==> src/rtl/seq_binary_divider.sv <==
// Sequential unsigned restoring divider: one shift-subtract step per clock.
// Optional SEQ_DIV_ZERO_DETECT_EN: divide-by-zero finishes at the capture edge with err=1.
module seq_binary_divider #(
  parameter int WIDTH = 4
) (
  input  logic             clk,
  input  logic             rst_n,
  input  logic             start,
  input  logic [WIDTH-1:0] a,
  input  logic [WIDTH-1:0] b,
  output logic             busy,
  output logic             done,
  output logic [WIDTH-1:0] q,
  output logic [WIDTH-1:0] r,
  output logic             err
);

  localparam int CW = (WIDTH > 2) ? $clog2(WIDTH) : 1;

  typedef enum logic [1:0] {IDLE, RUN, DONE} state_t;

  state_t           state, state_nxt;
  logic [CW-1:0]    cnt;
  logic [WIDTH-1:0] dvd;
  logic [WIDTH-1:0] dvs;
  logic [WIDTH-1:0] part;
  logic [WIDTH:0]   step;
  logic             accept;
  logic             last;
  logic             zero_div;

  // Returns {quotient bit, new partial remainder}. The restored or reduced
  // partial always fits in WIDTH bits, so its top bit is never stored.
  function automatic logic [WIDTH:0] div_step(input logic [WIDTH-1:0] rem,
                                               input logic             msb,
                                               input logic [WIDTH-1:0] d);
    logic [WIDTH:0] shifted;
    logic [WIDTH:0] trial;
    shifted = {rem, msb};
    trial   = shifted - {1'b0, d};
    if (!trial[WIDTH])
      return {1'b1, trial[WIDTH-1:0]};
    return {1'b0, shifted[WIDTH-1:0]};
  endfunction

`ifdef SEQ_DIV_ZERO_DETECT_EN
  assign zero_div = (b == '0);
`else
  assign zero_div = 1'b0;
`endif

  assign accept = start && (state != RUN);
  assign last   = (cnt == CW'(WIDTH - 1));
  assign step   = div_step(part, dvd[WIDTH-1], dvs);
  assign busy   = (state == RUN);
  assign done   = (state == DONE);

  always_ff @(posedge clk or negedge rst_n) begin
    if (!rst_n)
      state <= IDLE;
    else
      state <= state_nxt;
  end

  always_comb begin
    state_nxt = state;
    case (state)
      IDLE:    if (start) state_nxt = zero_div ? DONE : RUN;
      RUN:     if (last)  state_nxt = DONE;
      DONE:    if (start) state_nxt = zero_div ? DONE : RUN;
               else       state_nxt = IDLE;
      default: state_nxt = IDLE;
    endcase
  end

  // Control and result registers
  always_ff @(posedge clk or negedge rst_n) begin
    if (!rst_n) begin
      cnt <= '0;
      q   <= '0;
      r   <= '0;
    end else if (accept) begin
      cnt <= '0;
      if (zero_div) begin
        q <= '1;
        r <= a;
      end
    end else if (state == RUN) begin
      cnt <= cnt + 1'b1;
      if (last) begin
        q <= {dvd[WIDTH-2:0], step[WIDTH]};
        r <= step[WIDTH-1:0];
      end
    end
  end

`ifdef SEQ_DIV_ZERO_DETECT_EN
  always_ff @(posedge clk or negedge rst_n) begin
    if (!rst_n)
      err <= 1'b0;
    else if (accept)
      err <= zero_div;
  end
`else
  assign err = 1'b0;
`endif

  // Iteration datapath: quotient bits fill the dividend register from the LSB
  // as the dividend bits are shifted out of the MSB.
  always_ff @(posedge clk) begin
    if (accept) begin
      dvd  <= a;
      dvs  <= b;
      part <= '0;
    end else if (state == RUN) begin
      dvd  <= {dvd[WIDTH-2:0], step[WIDTH]};
      part <= step[WIDTH-1:0];
    end
  end

endmodule
==> config.mk <==
export PLATFORM = asap7
export DESIGN_NAME = seq_binary_divider
export DESIGN_NICKNAME = d
export VERILOG_FILES = /design/src/rtl/seq_binary_divider.sv
export SDC_FILE = /design/constraint.sdc
export NUM_CORES = 1
export LEC_CHECK = 0
export BUFFER_PORTS_ARGS = -buffer_cell BUFx2_ASAP7_75t_R
export CAP_MARGIN = 25
export CORE_MARGIN = 1
export CORE_UTILIZATION = 50
export CORNER = BC
export DETAILED_ROUTE_END_ITERATION = 12
export GPL_TIMING_DRIVEN = 0
export PLACE_DENSITY = 0.73
export SLEW_MARGIN = 10
export SYNTH_ARGS = -nofsm -noshare
export SYNTH_HDL_FRONTEND = slang
export SYNTH_SLANG_ARGS = --single-unit
==> constraint.sdc <==
# times in ps, capacitances in fF
create_clock -name clk -period 420 [get_ports clk]
set_clock_uncertainty 15 [all_clocks]
set_input_delay 84 -clock clk [delete_from_list [all_inputs] [get_ports clk]]
set_output_delay 84 -clock clk [all_outputs]
set_load 0.5 [all_outputs]
==> impl_metrics.tcl, run 1 <==
set metrics [dict create \
    crit_chain "INVx1 > NAND2x1 > INVx2 > BUFx3 > BUFx2" \
    maxCapViolCount 0 \
    power_frac_seq_pct 35.3 \
    p_int_mw 0.3331 \
    path_clk_slew_ps 32 \
    cts_buffers 3 \
    ys_seq_area_share_pct 40.95 \
    rr_endpoint "r[1]" \
    switching_share_pct 41.88 \
    yosys_warnings 1 \
    critPathCaptureType "output pin" \
    synthDistinctLibCells 34 \
    antenna_cells 0 \
    route.detailed.drc 0 \
    power_density_mw_per_mm2 24820 \
    dp_hpwl_um 275.7 \
    critPathLaunchType "flop" \
    hold_path_class "in -> async" \
    worst_slew_pin_slew_ps 72.22 \
    post_cts_resize_count 0 \
    path_delay_family "buffers and inverters" \
    dr.pass1.iters 3 \
    arrival_ps 186 \
    p_sw_mw 0.2401 \
    initial_utilization_pct 53.28 \
    synth_compound_area_share_pct 24.41 \
    ctsHoldBuffers 0 \
    hold_viol 0 \
    power_frac_comb_pct 57.9 \
    port_buffers 19 \
    synth_simple_gate_area_share_pct 21.74 \
    slowest_delay_ps 50 \
    drv_slew 0 \
    path_buf_inv 4 \
    reg2regPathDepth 7 \
    syn2layout_area_growth_pct 17.51 \
    drtIter0Drc 71 \
    finalSetupViolations 0 \
    htreeDepth 1 \
    max_freq_ghz 3.504 \
    fin_crit_sh_pct 67.95 \
    rrSetupSlack_ps 171 \
    synth_comb_area_leader "compound AO/OA/AOI/OAI gates" \
    num_vias 1357 \
    hold_slack_ps 26.87 \
    viasPerCell 5.952 \
    cp_max_fo 10 \
    crit_required_ps 321 \
    power.static_leakage_nw 12.42 \
    numClockSinks 24 \
    core_um2 36.89 \
    power_frac_clock_pct 6.7 \
    grt_use_total_pct 6.726 \
    fin_nets 198 \
    synth_area_leader_cell "DFFASRHQNx1" \
    yosys.area.top_type_share_pct 23.15 \
    synthCells 150 \
    p_total_mw 0.5732 \
    num_io_pins 22 \
    cts_setup_buffers 0 \
    grt_pass1_wl_um 583 \
    synth_adder_area_share_pct 2.745 \
    ant_nets 0 \
    die_h_um 8.269 \
    grt_pass1_vias 1354 \
    rsz0062_at_grt "no" \
    status "finished clean" \
    crit_type "reg -> out" \
    cts_tree "built" \
    synth_area_um2 19.65 \
    nFillCells 199 \
    cp_slowest_cell "DFFASRHQNx1" \
    rows 22 \
    synth_xor_area_share_pct 0.8160 \
    peakVddDrop_uv 6795 \
    gr-total-overflow 0 \
    insertion_delay_ps 37 \
    die_w_um 8.269 \
    period_needed_ps 285.4 \
    setup_tns_ps 0 \
    gp_congestion 0.4848 \
    relSlewSlack_pct 77.43 \
    root_buffer "BUFx2" \
    reg2reg_from "dvs[0]" \
    wire_per_inst_um 1.478 \
    synth_seq_cells 24 \
    wirelength_um 337 \
    syn_area_per_cell_um2 0.1310 \
    multi_input_area_um2 9.769 \
    startpoint "state[0]" \
    ys_top_cells_by_area "DFFASRHQNx1 23%, DFFHQNx1 18%, OR3x1 5.8%" \
    drive_above_1_share_pct 33.70 \
    cts_buffer_depth 2 \
    grt_max_degree 15 \
    die_area_um2 68.38 \
    seq_area_um2 8.048 \
]
-- Yosys cell counts --
cell and count:
AOI21x1 6, DFFASRHQNx1 12, AOI22x1 1, INVx2 1, OA211x2 7, TIEHIx1 1, DFFHQNx1 12, OR2x2 1
TIELOx1 1, OA21x2 8, INVx5 1, OAI21x1 4, AOI211x1 1, OR3x1 13, AO21x1 8, NOR2x1 1
AND2x2 5, OR4x2 2, BUFx2 5, AO21x2 1, FAx1 2, OR3x4 1, XOR2x2 1, BUFx3 3
MAJx2 1, OR4x1 2, AO31x2 2, OAI22x1 1, AO221x1 1, NAND2x1 11, AO32x1 1, AND3x1 9
INVx1 22, AND4x1 2
-- power by group through the flow --
stage / sequential, mW / clock [mW] / combinational [mW]
5_1_grt: 0.206 / 0.0413 / 0.348
4_1_cts: 0.202 / 0.0391 / 0.333
6_report: 0.203 / 0.0387 / 0.332
2_1_floorplan: 0.201 / 0 / 0.286
3_3_place_gp: 0.205 / 0 / 0.328
3_5_place_dp: 0.206 / 0 / 0.332
-- cell usage in the layout, fill, tap and decap left out, types with 2 or more instances in the layout --
cell type / count
OR4x2: 2
OAI21x1: 4
AO31x2: 2
BUFx2: 27
AOI21x1: 6
FAx1: 2
AND4x1: 2
OR4x1: 2
AND3x1: 9
DFFASRHQNx1: 12
INVx1: 22
AND2x2: 5
DFFHQNx1: 12
OA21x2: 8
OR3x1: 13
AO21x1: 8
NAND2x1: 11
OA211x2: 7
BUFx3: 3
TIEHIx1: 12
-- cell families (layout without fill, tap and decap cells) --
family,Yosys count,after routing
adders and majority gates,3,3
and+or+nand+nor,47,47
AOI/OAI and AO/OA,41,41
buffers and inverters,32,55
DFF,24,24
xor gates and xnor gates,1,1
other,2,13
-- registers in the layout (all words and copies together), names as in the netlist --
| register | flops |
|---|---|
| dvd | 4 |
| r | 4 |
| state | 2 |
| part | 4 |
| dvs | 4 |
| cnt | 2 |
| q | 4 |
-- layer usage --
layer / routed length [µm] / vias up / share of wire, % / global-route usage, %
M4: 22 / 12 / 6.5 / 1.658
M2: 141 / 733 / 42 / 16.31
M6: 0 / 0 / 0 / 0
M7: 0 / - / 0 / 0
M3: 163 / 53 / 48 / 12.62
M1: - / 559 / - / -
M5: 9 / 0 / 2.7 / 2.320
-- area by class of cell --
type	instances	area share, %
well taps	44	5.556
inverters	24	4.861
plain buffers	8	2.715
repair buffers	19	5.997
multi-input cells	92	42.30
flip-flops and latches	24	34.85
clock inverters	1	0.3157
tie cells	13	2.462
clock buffers	3	0.9470
-- through the flow --
stage	std cells	utilization, %	worst slack [ps]	area (µm²)
after floorplan	161	-	194.2	20.14
after global placement	224	61.82	177.3	22.80
final	228	62.61	134.6	23.09
after CTS	228	62.61	135.8	23.09
after detailed placement	224	61.82	174.6	22.80
after global routing	228	62.61	128.5	23.09
-- worst max-delay path by stage --
stage / to / slack, ps / depth (start not counted)
floorplan: r[1] / 194 / 7
global placement: part[1] / 177 / 7
detailed placement: part[1] / 175 / 7
CTS: busy / 136 / 5
global route: busy / 128 / 5
finish: busy / 135 / 5
No activity file was read; power rests on OpenSTA's default activity.
==> inputs of run 2 (changes only) <==
Settings changed: PLACE_DENSITY 0.73 to 0.75.
Clock period 420 ps to 250 ps, I/O delays scaled along.
==> run 2 against run 1 <==
Against the previous run:
- global-route usage decreased by 0.11 points
- via count grew 4.1%
- register-to-register slack worse by 160 ps
- sequential share of layout area down 0.50 points
- critical path type unchanged
- critical endpoint unchanged
==> impl_metrics.tcl, run 2 (synthesized netlist as in run 1, its figures left out) <==
set metrics [dict create \
    syn2layout_area_growth_pct 19.21 \
    setup_slack_ps 5.032 \
    initial_utilization_pct 53.28 \
    power.static_leakage_nw 12.71 \
    cp_max_fo 10 \
    die_area_um2 68.38 \
    critPathLaunchType "flop" \
    utilization_pct 63.52 \
    route.detailed.drc 0 \
    grt_pass1_vias 1304 \
    viasPerCell 6.113 \
    num_io_pins 22 \
    htreeDepth 1 \
    max_freq_ghz 4.082 \
    crit_chain "INVx1 > NAND2x1 > INVx2 > BUFx4f > BUFx2" \
    antenna_cells 0 \
    fin_nets 201 \
    cts_tree "built" \
    power_density_mw_per_mm2 41750 \
    path_clk_slew_ps 34 \
    hold_path_class "in -> async" \
    finalNonFillerCells 231 \
    place_ws_ps 7.172 \
    core_um2 36.89 \
    nFillCells 196 \
    period_needed_ps 245.0 \
    cts_buffer_depth 2 \
    grt_pass1_wl_um 579 \
    path_buf_inv 4 \
    crit_required_ps 185 \
    p_total_mw 0.9783 \
    rsz0062_at_grt "no" \
    placed_area_um2 22.80 \
    port_buffers 19 \
    layout_common_cells "28 x BUFx2, 22 x INVx1, 13 x OR3x1" \
    ant_nets 0 \
    numClockSinks 24 \
    grt_use_total_pct 6.612 \
    root_buffer "BUFx2" \
    worst_slew_pin_slew_ps 61.13 \
    hold_slack_ps 3.581 \
    drive_above_1_share_pct 34.76 \
    maxCapViolCount 0 \
    grt_max_degree 15 \
    crit_type "reg -> out" \
    cts_buffers 3 \
    die_w_um 8.269 \
    status "finished clean" \
    hold_viol 0 \
    cp_slowest_cell "DFFASRHQNx1" \
    rows 22 \
    num_vias 1412 \
    fin_crit_sh_pct 97.99 \
    slowest_delay_ps 50 \
    die_h_um 8.269 \
    setup_tns_ps 0 \
    critPathCaptureType "output pin" \
    placed_cells 224 \
    arrival_ps 180 \
    gr-total-overflow 0 \
    path_delay_family "buffers and inverters" \
    final_common_cell "BUFx2" \
    dr.pass1.iters 3 \
    finalSetupViolations 0 \
    relSlewSlack_pct 80.90 \
    drv_slew 0 \
    wire_per_inst_um 1.472 \
    gp_congestion 0.4843 \
    drtIter0Drc 58 \
    wirelength_um 340 \
    dp_hpwl_um 266 \
    peakVddDrop_uv 10940 \
    insertion_delay_ps 38 \
    fin_area_um2 23.43 \
]
[run 2: cell count changes in the layout (fill, tap and decap cells not counted), sizes merged]
| cell | delta |
|---|---|
| BUF | +3 |
[run 2: area by class of cell]
type | count | area (µm²) | area share, %
Buffer | 8 | 0.6561 | 2.800
Multi-Input combinational cell | 92 | 9.769 | 41.69
Tie cell | 13 | 0.5686 | 2.427
Tap cell | 44 | 1.283 | 5.476
Clock buffer | 3 | 0.2187 | 0.9334
Clock inverter | 1 | 0.07290 | 0.3111
Inverter | 24 | 1.123 | 4.792
Timing Repair Buffer | 22 | 1.691 | 7.218
Sequential cell | 24 | 8.048 | 34.35
[run 2: worst reg2reg max path: cells and delay by family, from the launching register on]
kind / cells / stage delay [ps]
XOR/XNOR: 1 / 34
adder cells (fa/ha/maj): 2 / 57
AO/OA/AOI/OAI: 1 / 11
AND/OR/NAND/NOR: 3 / 52
flip-flops: 1 / 44
buffers and inverters: 1 / 14
[run 2: repair_timing]
action,CTS,global route
gates resized for setup,0,1
pin swaps,1,0
endpoints found under the setup margin,1,3
hold buffers,1,0
setup buffers,1,1
hold endpoints to repair,12,0
[run 2: report_power, final]
| part | internal [mW] | switching [mW] |
|---|---|---|
| clock network | 0.0188 | 0.0464 |
| registers | 0.271 | 0.0692 |
| logic | 0.283 | 0.290 |
| total | 0.573 | 0.406 |
[run 2: worst paths after layout]
| path | from | to | slack [ps] | depth (start not counted) |
|---|---|---|---|---|
| worst min register to register | dvd[0] | dvd[1] | 26 | 1 |
| worst max register to register | dvs[0] | r[3] | 11 | 8 |
| worst max-delay path | state[0] | busy | 5 | 5 |
| worst min-delay path | rst_n | state[0] | 4 | 2 |
| min in group clk | b[1] | dvs[1] | 18 | 3 |
| max in group asynchronous | rst_n | r[2] | 201 | 2 |
[run 2: per-layer routing]
| layer | global-route usage (%) | part of all wire, % | routed length (µm) |
|---|---|---|---|
| M7 | 0 | 0 | 0 |
| M6 | 0 | 0 | 0 |
| M4 | 1.658 | 6.5 | 22 |
| M5 | 2.642 | 4.1 | 14 |
| M3 | 12.24 | 49 | 168 |
| M2 | 15.85 | 40 | 135 |
